**src/rtl/jtag_tap_fsm.sv**
```systemverilog
// jtag_tap_fsm: IEEE 1149.1 TAP controller running on the system clock.
// The TCK/TMS/TDI pins are oversampled on ICLK. The 16-state TAP machine
// advances once per detected TCK rising edge. Single-cycle strobes drive the
// IR and DR cells, and TDO is launched on TCK falling edges.
module jtag_tap_fsm #(
  parameter int SYNC_STAGES = 2
) (
  input  logic       ICLK,
  input  logic       reset,
  input  logic       tck,
  input  logic       tms,
  input  logic       tdi,
  input  logic       ir_s_out,
  input  logic       dr_s_out,
  output logic       tdo,
  output logic       tdo_oe,
  output logic       shift_ir,
  output logic       clk_ir,
  output logic       update_ir,
  output logic       shift_dr,
  output logic       clk_dr,
  output logic       update_dr,
  output logic       test_logic_reset,
  output logic [3:0] tap_state
);

  // TAP state encodings (the values visible on tap_state)
  localparam logic [3:0] ST_TLR    = 4'hF;
  localparam logic [3:0] ST_RTI    = 4'hC;
  localparam logic [3:0] ST_SELDR  = 4'h7;
  localparam logic [3:0] ST_CAPDR  = 4'h6;
  localparam logic [3:0] ST_SHDR   = 4'h2;
  localparam logic [3:0] ST_EX1DR  = 4'h1;
  localparam logic [3:0] ST_PSDR   = 4'h3;
  localparam logic [3:0] ST_EX2DR  = 4'h0;
  localparam logic [3:0] ST_UPDDR  = 4'h5;
  localparam logic [3:0] ST_SELIR  = 4'h4;
  localparam logic [3:0] ST_CAPIR  = 4'hE;
  localparam logic [3:0] ST_SHIR   = 4'hA;
  localparam logic [3:0] ST_EX1IR  = 4'h9;
  localparam logic [3:0] ST_PSIR   = 4'hB;
  localparam logic [3:0] ST_EX2IR  = 4'h8;
  localparam logic [3:0] ST_UPDIR  = 4'hD;

  logic [SYNC_STAGES-1:0] tck_sync_r;
  logic [SYNC_STAGES-1:0] tms_sync_r;
  logic [SYNC_STAGES-1:0] tdi_sync_r;
  logic                   tck_prev_r;
  logic                   tck_s;
  logic                   tms_s;
  logic                   tck_rise_s;
  logic                   tck_fall_s;
  logic [3:0]             state_r;
  logic [3:0]             next_state_s;
  logic                   tdo_r;
  logic                   tdo_oe_r;
  logic                   unused_tdi_s;

  // The synchronised tdi has no consumer inside the controller itself
  assign unused_tdi_s = ^tdi_sync_r;

  // Pin synchronisers: all three pins see the same delay so tms/tdi stay aligned with tck
  always_ff @(posedge ICLK or posedge reset) begin
    if (reset) begin
      tck_sync_r <= {SYNC_STAGES{1'b0}};
      tms_sync_r <= {SYNC_STAGES{1'b0}};
      tdi_sync_r <= {SYNC_STAGES{1'b0}};
      tck_prev_r <= 1'b0;
    end else begin
      tck_sync_r <= {tck_sync_r[SYNC_STAGES-2:0], tck};
      tms_sync_r <= {tms_sync_r[SYNC_STAGES-2:0], tms};
      tdi_sync_r <= {tdi_sync_r[SYNC_STAGES-2:0], tdi};
      tck_prev_r <= tck_sync_r[SYNC_STAGES-1];
    end
  end

  assign tck_s      = tck_sync_r[SYNC_STAGES-1];
  assign tms_s      = tms_sync_r[SYNC_STAGES-1];
  assign tck_rise_s = tck_s & ~tck_prev_r;
  assign tck_fall_s = ~tck_s & tck_prev_r;

  // TAP state register
  always_ff @(posedge ICLK or posedge reset) begin
    if (reset) begin
      state_r <= ST_TLR;
    end else begin
      state_r <= next_state_s;
    end
  end

  // Next-state logic: the machine only moves on a detected TCK rise
  always_comb begin
    next_state_s = state_r;
    if (tck_rise_s) begin
      case (state_r)
        ST_TLR:   next_state_s = tms_s ? ST_TLR   : ST_RTI;
        ST_RTI:   next_state_s = tms_s ? ST_SELDR : ST_RTI;
        ST_SELDR: next_state_s = tms_s ? ST_SELIR : ST_CAPDR;
        ST_CAPDR: next_state_s = tms_s ? ST_EX1DR : ST_SHDR;
        ST_SHDR:  next_state_s = tms_s ? ST_EX1DR : ST_SHDR;
        ST_EX1DR: next_state_s = tms_s ? ST_UPDDR : ST_PSDR;
        ST_PSDR:  next_state_s = tms_s ? ST_EX2DR : ST_PSDR;
        ST_EX2DR: next_state_s = tms_s ? ST_UPDDR : ST_SHDR;
        ST_UPDDR: next_state_s = tms_s ? ST_SELDR : ST_RTI;
        ST_SELIR: next_state_s = tms_s ? ST_TLR   : ST_CAPIR;
        ST_CAPIR: next_state_s = tms_s ? ST_EX1IR : ST_SHIR;
        ST_SHIR:  next_state_s = tms_s ? ST_EX1IR : ST_SHIR;
        ST_EX1IR: next_state_s = tms_s ? ST_UPDIR : ST_PSIR;
        ST_PSIR:  next_state_s = tms_s ? ST_EX2IR : ST_PSIR;
        ST_EX2IR: next_state_s = tms_s ? ST_UPDIR : ST_SHIR;
        ST_UPDIR: next_state_s = tms_s ? ST_SELDR : ST_RTI;
        default:  next_state_s = ST_TLR;
      endcase
    end else begin
      next_state_s = state_r;
    end
  end

  // Cell strobes decode the pre-transition state so cells clocked alongside see the old state
  always_comb begin
    shift_ir         = (state_r == ST_SHIR);
    shift_dr         = (state_r == ST_SHDR);
    clk_ir           = tck_rise_s & ((state_r == ST_CAPIR) | (state_r == ST_SHIR));
    clk_dr           = tck_rise_s & ((state_r == ST_CAPDR) | (state_r == ST_SHDR));
    update_ir        = tck_fall_s & (state_r == ST_UPDIR);
    update_dr        = tck_fall_s & (state_r == ST_UPDDR);
    test_logic_reset = (state_r == ST_TLR);
  end

  // TDO launch on TCK fall from whichever chain is shifting; otherwise tristate and hold
  always_ff @(posedge ICLK or posedge reset) begin
    if (reset) begin
      tdo_r    <= 1'b0;
      tdo_oe_r <= 1'b0;
    end else if (tck_fall_s) begin
      case (state_r)
        ST_SHIR: begin
          tdo_r    <= ir_s_out;
          tdo_oe_r <= 1'b1;
        end
        ST_SHDR: begin
          tdo_r    <= dr_s_out;
          tdo_oe_r <= 1'b1;
        end
        default: begin
          tdo_r    <= tdo_r;
          tdo_oe_r <= 1'b0;
        end
      endcase
    end else begin
      tdo_r    <= tdo_r;
      tdo_oe_r <= tdo_oe_r;
    end
  end

  assign tdo       = tdo_r;
  assign tdo_oe    = tdo_oe_r;
  assign tap_state = state_r;

endmodule

```
**config.mk**
```make
export PLATFORM = ihp-sg13g2
export DESIGN_NAME = jtag_tap_fsm
export DESIGN_NICKNAME = d
export VERILOG_FILES = /design/src/rtl/jtag_tap_fsm.sv
export SDC_FILE = /design/constraint.sdc
export NUM_CORES = 1
export LEC_CHECK = 0
export BUFFER_PORTS_ARGS = -buffer_cell sg13g2_buf_2
export CAP_MARGIN = 10
export CORE_AREA = 18 18 81 84
export DETAILED_ROUTE_END_ITERATION = 12
export DIE_AREA = 0 0 99 102
export SLEW_MARGIN = 5
export SYNTH_ARGS = -nofsm -noshare
export SYNTH_HDL_FRONTEND = slang
export SYNTH_SLANG_ARGS = --single-unit
```
**constraint.sdc**
```tcl
create_clock -name ICLK -period 1.1 [get_ports ICLK]
set_clock_uncertainty 0.1 [all_clocks]
set_input_delay 0.055 -clock ICLK [delete_from_list [all_inputs] [get_ports ICLK]]
set_output_delay 0.055 -clock ICLK [all_outputs]
set_load 0.01 [all_outputs]
```
==> results of run 1 <==
[through the flow]
step / TNS, ns / utilization / std cells / total power, W
floorplan: 0 / - / 57 / 0.00105
global placement: 0 / 0.284 / 77 / 0.00117
detailed placement: 0 / 0.284 / 77 / 0.00119
CTS: 0 / 0.300 / 83 / 0.00133
global route: -0.0167 / 0.301 / 83 / 0.00141
finish: 0 / 0.301 / 83 / 0.00132
[registers in the layout, indices dropped and copies added, names as in the netlist]
signal / cells
tdo: 1
tck_sync_r: 2
tms_sync_r: 2
tck_prev_r: 1
tdo_oe: 1
tap_state: 4
[layout make-up]
cell class	count	area, sq um
Fill cell	278	2800
Multi-Input combinational cell	38	374
Sequential cell	11	541
Inverter	6	32.7
Timing Repair Buffer	24	227
Clock buffer	3	27.2
Clock inverter	1	5.44
[kinds of logic after synthesis]
group | after synthesis | share of synthesized area
buffers and inverters | 8 | 0.0720
flip-flops | 11 | 0.548
AO/OA/AOI/OAI | 8 | 0.0866
AND/OR/NAND/NOR | 27 | 0.238
multiplexers | 3 | 0.0554
[worst min path at each step]
| stage | end | slack, ns |
|---|---|---|
| after global placement | tck_sync_r[0] | 0.05 |
| after CTS | tdo | 0.07 |
| final | tdo | 0.08 |
| after detailed placement | tms_sync_r[0] | 0.05 |
| after global routing | tdo | 0.06 |
| after floorplan | tck_sync_r[0] | -0.01 |
[timing repair]
| action | CTS | global route |
|---|---|---|
| resized for setup | 0 | 1 |
| hold buffers | 2 | 0 |
| endpoints found under the hold margin | 2 | 0 |
| endpoints found under the setup margin | 0 | 3 |
[cells in the mapped netlist]
library cell	instances
dfrbpq_1	11
nor2_1	11
inv_1	6
nor3_1	4
a21oi_1	3
mux2_1	3
nand3_1	3
a22oi_1	2
and2_1	2
nand2_1	2
nor2b_2	2
a21o_1	1
a221oi_1	1
buf_4	1
buf_8	1
nand2_2	1
nand2b_1	1
nand3b_1	1
o21ai_1	1
[worst max-delay path: stages, from the launching register on]
cell	delay, ns
dfrbpq_1	0.25
nor2b_2	0.16
nand2_2	0.08
nor2_1	0.11
mux2_1	0.18
[metal layers]
layer / vias to the layer above / track usage
Metal5: - / 0
Metal1: 252 / -
Metal3: 12 / 0.0576
Metal2: 238 / 0.0569
Metal4: 0 / 0
[report_power, final]
group / switching, W / total, W / internal [W]
registers: 0.0000944 / 0.000773 / 0.000678
logic: 0.000211 / 0.000411 / 0.000200
clock network: 0.0000810 / 0.000138 / 0.0000572
total: 0.000386 / 0.00132 / 0.000936
==> results.txt, run 1 <==
The count of H-tree levels built during CTS is 1. The relative max-transition margin is 0.934. The total half-perimeter wirelength after legalization and detailed placement came out at 1510 um. The worst hold path passes through 3 cells. The worst reg2reg path endpoint is tdo. The congestion estimate from routability-driven global placement came to 0.484.

The floorplan step defined a die boundary enclosing 10100 sq um. The critical path ends at tdo. The worst-margin pin slew came out at 0.166 ns. The first-pass iteration count of the detailed router is 4.

In the post-synthesis netlist, the biggest area contributors are dfrbpq_1 55%, nor2_1 8.1%, mux2_1 5.5%, nor3_1 3.7%, inv_1 3.3%. The total cell area at the placement stage is 1140 sq um. The required time of the worst setup path came out at 1.05 ns. The final layout contains 91 nets. The portion of the post-synthesis area used by sequential elements is 0.548. Along the worst path, the maximum fanout reaches 6. The maximum clock frequency is 1010 MHz. Detailed routing placed a total of 1050 um of wire on Metal3. After floorplanning, the core was sized to cover 4010 sq um. The worst register-to-register path has a depth of 4. The top-area cell type share of the netlist area is 0.548. The flow inserted 0 tap cells.

Pin placement for this block handled 20 I/O pins. After routing the design area is 1210 sq um. Once routing completed, OpenROAD measured the worst setup slack at 0.105 ns. The count of final setup violators came out at 0.

The number of vias per cell after detailed routing came out at 6.05. The maximum number of buffers from clock root to sink is 2. The total via count after detailed routing is 502. The via count of the first global-routing pass was 528. On the final layout, the worst hold slack is 0.0752 ns. Synthesis produced a netlist whose cell count is 57. The per-instance average area after synthesis came out at 17.3 sq um.

The initial antenna violation count is 0. The later pin in the worst-skew pair is clocked with a latency of 0.16 ns. The type of origin of the critical path is a flip-flop. The number of max-fanout violations in the final report was 0.

The floorplan step set the die width to 99 um. The flow ran to the end, and the final reports show no timing, DRC or antenna violations. The final routed wire length divided by cell count is 22.6 um. The leakage power summed over all cells is 179 nW.

The root buffer cell chosen for the clock tree is buf_2. The total clock buffers created by CTS is 3. The Yosys warning count came out at 1. In the layout the commonest cells are 22 x buf_2, 11 x nor2_1, 10 x dfrbpq_1. The worst register-to-register path begins at tap_state[0]. The final max-slew violation count came out at 0. Prior to clock tree synthesis, the placed netlist has a worst setup slack of 0.132 ns. From bottom edge to top edge, the die measures 102 um. The category of the most critical setup path is flip-flop to flip-flop. The critical path data arrival time came out at 0.95 ns. The final number of hold-violating endpoints came to 0. In this run the most critical hold path is launched from ir_s_out. For this configuration, the core starts out at a cell density of 0.245. The number of DRC violations after detailed routing is 0.

Summed over all layers, the routed wires come to 1870 um. The synthesized net count came out at 64. The wire length of the first global-routing pass is 3100 um. The post-CTS setup buffer count is 0. The worst min-delay path class is input port to flip-flop. The library cell used most frequently in the layout, excluding fill and tap cells, is buf_2. The detailed router put a total of 762 um of wire on Metal2. The number of storage elements in the synthesis netlist is 11. Clock-pin slew was measured on the worst setup and hold paths at 0.06 ns. The largest net degree at the start of global routing is 9. The share of post-route cells with drive strength above 1 is 0.313. The cell row count came out at 17.

The critical path capture point type is a flip-flop. The Metal4 wire length came out at 58 um. The synthesized netlist occupies a cell area of 983 sq um. The final critical path time including I/O delays and setup is 0.995 ns. For this design, the sink count on the clock tree is 11. Across the run, the number of max-cap violations was 0. The number of buffer cells added on primary ports is 18.

The part of the cycle the worst path needs is 0.905. The netlist uses 19 different library cells. Compared with the post-synthesis result, the final layout area differs by 22.7%.

The critical path starts at tap_state[0]. The worst-case IR drop observed on VDD is 4.17 mV. Across every metal layer, demand over resource in global routing totals 0.0288.

The worst reg-to-reg setup slack came out at 0.11 ns. The power density over the cells is 1100 nW/um^2. The library cell occupying the most area in the post-synthesis netlist is dfrbpq_1. Signal routing reaches up to Metal4.

The clock tree from TritonCTS is done. Summed over all layers, the global routing overflow is 0. 0 antenna diodes ended up in the layout. Setup repair after global routing could not meet its margin everywhere. The number of DRC violations after detailed-routing iteration 0 came out at 107.

The number of nets with antenna violations after routing came out at 0.
(Power assumes the default switching activity.)
==> run 2, diff against run 1 <==
- CORE_AREA: 18 18 81 84 -> 22 22 85 88
- DIE_AREA: 0 0 99 102 -> 0 0 107 110
- clock period: 1.1 -> 1 ns (I/O delays scaled with it)
==> run 2 against run 1 <==
  * Clock power increased by 12%
  * Register-to-register slack got worse by 0.10 ns
  * Via count increased by 1.4%
  * Hold slack improved by 0.0085 ns
  * Flip-flop and latch count unchanged
  * Cell area increased by 11%
  * Die area increased by 17%
  * Global-route usage decreased by 0.38 points
  * Largest cell class unchanged
==> results.txt, run 2 (synthesized netlist as in run 1, its figures left out) <==
The number of top-level design ports came to 20 (unchanged). The relative max-transition margin came to 0.926 (was 0.934). The worst reg-to-reg path cell count came out at 5 (was 4). The largest net degree at the start of global routing is 9 (unchanged). The inserted tap cell count came to 0 (unchanged). The floorplan die height is 110 um (was 102 um).

The initial standard-cell utilization of the core came out at 0.243 (was 0.245). The final routed wire length divided by cell count is 22.8 um (was 22.6 um). The type of origin of the critical path is a flip-flop (unchanged). The total clock buffers created by CTS came out at 3 (unchanged).

The category of the most critical setup path was flip-flop to output port (was flip-flop to flip-flop). The depth of the worst hold-timing path is 3 (unchanged). The die width was 107 um (was 99 um).

The total half-perimeter wirelength after legalization and detailed placement was 1590 um (was 1510 um). The worst-margin pin slew came out at 0.186 ns (was 0.166 ns). Commonest cells after routing, fill and taps aside: 22 x buf_2, 11 x buf_1, 10 x dfrbpq_1 (was 22 x buf_2, 11 x nor2_1, 10 x dfrbpq_1).

The global-route total usage across every layer is 0.0250 (was 0.0288). The post-layout instance count excluding filler cells is 92 (was 83). The number of flip-flops under the largest register name is 4 (unchanged).

The number of max-fanout violations in the final report is 0 (unchanged). The category of cells accounting for the largest share of critical-path delay is simple AND/OR/NAND/NOR gates (unchanged). The CTS sink count is 11 (unchanged). The critical path capture point type was an output port (was flip-flop).

The count of fill cells added during filler insertion is 273 (was 278). The worst reg-to-reg setup slack is 0.005 ns (was 0.11 ns). The floorplan die area came to 11800 sq um (was 10100 sq um). The total grt overflow is 0 (unchanged). The number of DRC violations after detailed-routing iteration 0 came to 68 (was 107). The wire length of the first global-routing pass is 3100 um (unchanged). The wire length reported by the detailed router came out at 2100 um (was 1870 um). The maximum clock frequency came out at 1010 MHz. The largest vdd supply drop is 8.15 mV (was 4.17 mV). The clock tree from TritonCTS was done (unchanged). Cells traversed along the worst timing path: buf_1 -> nor2b_2 -> nand2_2 -> nor2_2 -> buf_2 (was nor2b_2 -> nand2_2 -> nor2_1 -> mux2_1). The placement-stage worst setup slack came out at 0.100 ns (was 0.132 ns). The final number of hold-violating endpoints was 0 (unchanged). Dividing the final minimum period by the clock period gives 0.995. The total number of nets in the final design was 100 (was 91). Unrepaired setup endpoints after global routing: true (unchanged). The number of max-cap violations came out at 0 (unchanged).

The number of diodes was 0 (unchanged). The worst min-delay path class is input port to flip-flop (unchanged). The delay of the slowest cell on the worst path came to 0.21 ns (was 0.25 ns). The minimum hold slack is 0.0837 ns (was 0.0752 ns). The leading cell type in the layout, fill and taps excluded is buf_2 (unchanged).

The required time of the worst setup path was 0.85 ns (was 1.05 ns). The routability congestion estimate from global placement is 0.494 (was 0.484). The peak fanout along the critical path is 3 (was 6). The area of the core is 4040 sq um (was 4010 sq um). The clock transition at the register clock pins on the worst setup and hold paths after CTS came out at 0.06 ns (about the same). The clock period could shrink to 0.995 ns. The number of buffer and inverter instances along the worst setup path was 2 (was 0).

The number of vias per cell after detailed routing came to 5.53 (was 6.05). The share of post-route cells with drive strength above 1 is 0.391 (was 0.313). Result of the run: finished, final reports clean (unchanged).

The count of final setup violators came out at 0 (unchanged). The minimum setup slack in the final design is 0.00512 ns (was 0.105 ns). The number of cells after detailed placement came out at 80 (was 77).

The cell row count is 17 (unchanged). The number of nets with antenna violations after routing came out at 0 (unchanged). The latest clock arrival within the worst-skew pair is 0.16 ns (about the same). The cell type of the slowest stage on the worst timing path is dfrbpq_2 (was dfrbpq_1).

The power density over the cells is 1180 nW/um^2 (was 1100 nW/um^2). The via count of the first global-routing pass is 515 (was 528). The critical path data arrival time is 0.84 ns (was 0.95 ns). The count of H-tree levels built during CTS is 1 (unchanged). The maximum number of buffers from clock root to sink came out at 2 (unchanged).

The final max-slew violation count came out at 0 (unchanged). The logic depth of the worst setup path including buffers is 5 (was 4). The number of buffer cells added on primary ports came out at 18 (unchanged). The clock tree root driver cell was buf_2 (unchanged). The area overhead of the layout relative to synthesis is 35.6% (was 22.7%). The first-pass iteration count of the detailed router is 4 (unchanged). The leakage power summed over all cells is 176 nW (was 179 nW).

The number of DRC violations after detailed routing came out at 0 (unchanged). The initial antenna violation count is 0 (unchanged). The total via count after detailed routing is 509 (was 502).
-- run 2: changes by cell type in the layout (fill, tap and decap cells not counted), sizes merged --
cell	previous run	this run
buf	25	34
-- run 2: final timing paths --
path,start,endpoint
max in group asynchronous,reset,tap_state[2]
worst min-delay path,dr_s_out,tdo
worst max register to register,tap_state[0],tdo
min in group asynchronous,reset,tck_sync_r[0]
worst min register to register,tck_sync_r[0],tck_sync_r[1]
worst max-delay path,tap_state[0],shift_dr
-- run 2: worst register-to-register path, stage by stage, from the launching register on --
cell	delay, ns
dfrbpq_2	0.21
buf_1	0.07
nor2b_2	0.13
nand2_2	0.11
nor2_2	0.09
mux2_1	0.17
-- run 2: per-layer routing --
metal / routed length, um / GRT usage / vias up / share of wire
Metal5: 0 / 0 / - / 0
Metal4: 26 / 0 / 0 / 0.012
Metal3: 1110 / 0.0503 / 8 / 0.53
Metal2: 966 / 0.0490 / 230 / 0.46
Metal1: - / - / 271 / -
-- run 2: area by class of cell --
type                       instances  area (sq um)  area share
clock inverter                     1          5.44     0.00408
inverter                           6          38.1      0.0286
clock buffer                       3          27.2      0.0204
timing repair buffer              33           308       0.231
sequential                        11           541       0.405
multi-input combinational         38           414       0.310
-- run 2: timing repair --
item	CTS	global route
hold endpoints to repair	2	0
pin swaps	1	3
hold buffers	2	0
setup buffers	4	2
setup endpoints to repair	3	9
gates resized for setup	7	6
-- run 2: metrics by stage --
step | total power, W | TNS [ns] | cell area (sq um) | utilization
2_1_floorplan | 0.00115 | 0 | 983 | -
3_3_place_gp | 0.00132 | 0 | 1160 | 0.287
3_5_place_dp | 0.00133 | 0 | 1160 | 0.287
4_1_cts | 0.00155 | -0.00425 | 1290 | 0.320
5_1_grt | 0.00168 | -0.360 | 1330 | 0.330
6_report | 0.00158 | 0 | 1330 | 0.330
-- run 2: report_power, final --
part / internal, W / switching, W
clock network: 0.0000630 / 0.0000909
registers: 0.000746 / 0.0000873
logic: 0.000291 / 0.000302
==> run 3, diff against run 2 <==
- clock period: 1 -> 1.1 ns (I/O delays scaled with it)
==> run 3 against run 2 <==
  * Sequential power decreased by 8.6%
  * Hold slack got worse by 0.0064 ns
  * Clock-buffer cell count unchanged
==> results.txt, run 3 (synthesized netlist as in run 1, its figures left out) <==
Result of the run: finished, final reports clean (unchanged). The clock transition at the register clock pins on the worst setup and hold paths after CTS is 0.06 ns (about the same). The CTS sink count is 11 (unchanged). The wire length reported by the detailed router is 2000 um (was 2100 um).

The total grt overflow came out at 0 (unchanged). The floorplan die area came out at 11800 sq um (unchanged). The area overhead of the layout relative to synthesis is 25.8% (was 35.6%). The net switching power is 0.000386 W (was 0.000480 W).

The leakage power summed over all cells came to 179 nW (was 176 nW). The final max-slew violation count was 0 (unchanged). The inserted tap cell count is 0 (unchanged). The final number of hold-violating endpoints is 0 (unchanged). The delay of the slowest cell on the worst path is 0.20 ns (was 0.21 ns). The share of post-route cells with drive strength above 1 is 0.310 (was 0.391). The number of max-cap violations was 0 (unchanged). The final routed wire length divided by cell count came out at 23.0 um (was 22.8 um). The die width is 107 um (unchanged). The count of final setup violators is 0 (unchanged).

The placement-stage worst setup slack is 0.137 ns (was 0.100 ns). The clock tree root driver cell is buf_2 (unchanged). The wire length of the first global-routing pass is 2840 um (was 3100 um).

The power consumption came to 0.00133 W (was 0.00158 W). The total half-perimeter wirelength after legalization and detailed placement is 1560 um (was 1590 um). The cell row count is 17 (unchanged). Cells traversed along the worst timing path: nor2b_2 -> buf_1 -> nand2_1 -> nor2_1 -> buf_2 (was buf_1 -> nor2b_2 -> nand2_2 -> nor2_2 -> buf_2). The global-route total usage across every layer came to 0.0230 (was 0.0250).

The count of H-tree levels built during CTS was 1 (unchanged). The initial standard-cell utilization of the core came out at 0.243 (unchanged). The via count of the first global-routing pass is 492 (was 515). The clock tree from TritonCTS was done (unchanged). The maximum clock frequency is 980 MHz. The category of the most critical setup path is flip-flop to output port (unchanged). The power density over the cells is 1070 nW/um^2 (was 1180 nW/um^2). The internal power component came out at 0.000942 W (was 0.00110 W). The latest clock arrival within the worst-skew pair is 0.16 ns (about the same). The number of max-fanout violations in the final report came out at 0 (unchanged). The minimum setup slack in the final design is 0.0795 ns (was 0.00512 ns). The total number of nets in the final design came out at 95 (was 100). The number of top-level design ports is 20 (unchanged).

The cell type of the slowest stage on the worst timing path was dfrbpq_1 (was dfrbpq_2). The number of cells after detailed placement came out at 77 (was 80). The number of buffer cells added on primary ports came out at 18 (unchanged). The first-pass iteration count of the detailed router is 4 (unchanged). The switching part of the total came out at 0.291 (was 0.304).

The relative max-transition margin is 0.937 (was 0.926). The maximum number of buffers from clock root to sink came out at 2 (unchanged). The largest net degree at the start of global routing came to 9 (unchanged). The final critical path time including I/O delays and setup came out at 1.02 ns. The share of total power in the clock network is 0.105 (was 0.097). The number of diodes is 0 (unchanged).

The worst min-delay path class was input port to flip-flop (unchanged). The worst-margin pin slew was 0.159 ns (was 0.186 ns). The number of DRC violations after detailed routing came out at 0 (unchanged).

The required time of the worst setup path came out at 0.94 ns (was 0.85 ns). The number of flip-flops under the largest register name is 4 (unchanged). The total clock buffers created by CTS was 3 (unchanged). The floorplan die height came out at 110 um (unchanged). The number of nets with antenna violations after routing came out at 0 (unchanged). The critical path data arrival time is 0.87 ns (was 0.84 ns).

The largest vdd supply drop came out at 4.67 mV (was 8.15 mV). The critical path capture point type is an output port (unchanged). The post-layout instance count excluding filler cells is 87 (was 92). The peak fanout along the critical path is 6 (was 3). The number of vias per cell after detailed routing came out at 5.52 (was 5.53). The total via count after detailed routing came to 480 (was 509).

The routability congestion estimate from global placement came out at 0.494 (about the same). The minimum hold slack is 0.0773 ns (was 0.0837 ns). The type of origin of the critical path is a flip-flop (unchanged).

The leading cell type in the layout, fill and taps excluded is buf_2 (unchanged). The share of total power in sequential cells was 0.573 (was 0.527). The part of the cycle the worst path needs came out at 0.928. The number of DRC violations after detailed-routing iteration 0 came out at 61 (was 68). Commonest cells after routing, fill and taps aside: 23 x buf_2, 11 x nor2_1, 10 x dfrbpq_1 (was 22 x buf_2, 11 x buf_1, 10 x dfrbpq_1).

The area of the core was 4040 sq um (unchanged). The initial antenna violation count came to 0 (unchanged). The portion of total power attributed to combinational logic is 0.322 (was 0.375).
run 3: power groups by stage:
stage,Combinational [W],Clock [W],Sequential (W)
global route,0.000482,0.000156,0.000770
detailed placement,0.000423,0,0.000765
floorplan,0.000313,0,0.000734
global placement,0.000416,0,0.000762
CTS,0.000430,0.000144,0.000756
finish,0.000428,0.000139,0.000761
run 3: cell type report:
| cell class | instances | area, sq um |
|---|---|---|
| Timing Repair Buffer | 28 | 258 |
| Multi-Input combinational cell | 38 | 374 |
| Fill cell | 286 | 2800 |
| Clock buffer | 3 | 27.2 |
| Inverter | 6 | 32.7 |
| Sequential cell | 11 | 541 |
| Clock inverter | 1 | 5.44 |
run 3: critical path: cells and delay by family (launching register included):
family,cells,cell delay (ns)
AND/OR/NAND/NOR,3,0.29
buffers and inverters,2,0.21
flip-flops,1,0.20
run 3: final timing paths:
path / start / end / slack, ns / depth (start not counted)
max: tck_sync_r[1] / clk_dr / 0.08 / 5
min: dr_s_out / tdo / 0.08 / 3
max reg2reg: tap_state[0] / tdo / 0.12 / 4
min reg2reg: tck_sync_r[0] / tck_sync_r[1] / 0.10 / 0
max in group asynchronous: reset / tdo_oe / 0.62 / 3
min in group asynchronous: reset / tms_sync_r[0] / 0.11 / 2
run 3: what timing repair did:
action / in CTS / in global routing
resized for setup: 0 / 2
setup buffers: 0 / 4
endpoints found under the hold margin: 2 / 0
endpoints found under the setup margin: 0 / 3
hold buffers: 2 / 0
run 3: metal layers:
layer   global-route usage  vias up  routed length [um]
Metal5                   0        -                   0
Metal2              0.0408      213                 902
Metal3              0.0497       10                1080
Metal4                   0        0                  23
Metal1                   -      257                   -
run 3: metrics by stage:
step | cell area [sq um] | setup TNS (ns) | util
after floorplan | 983 | 0 | -
after global placement | 1140 | 0 | 0.282
after detailed placement | 1140 | 0 | 0.282
after CTS | 1200 | 0 | 0.298
after global routing | 1240 | -0.00952 | 0.306
final | 1240 | 0 | 0.306
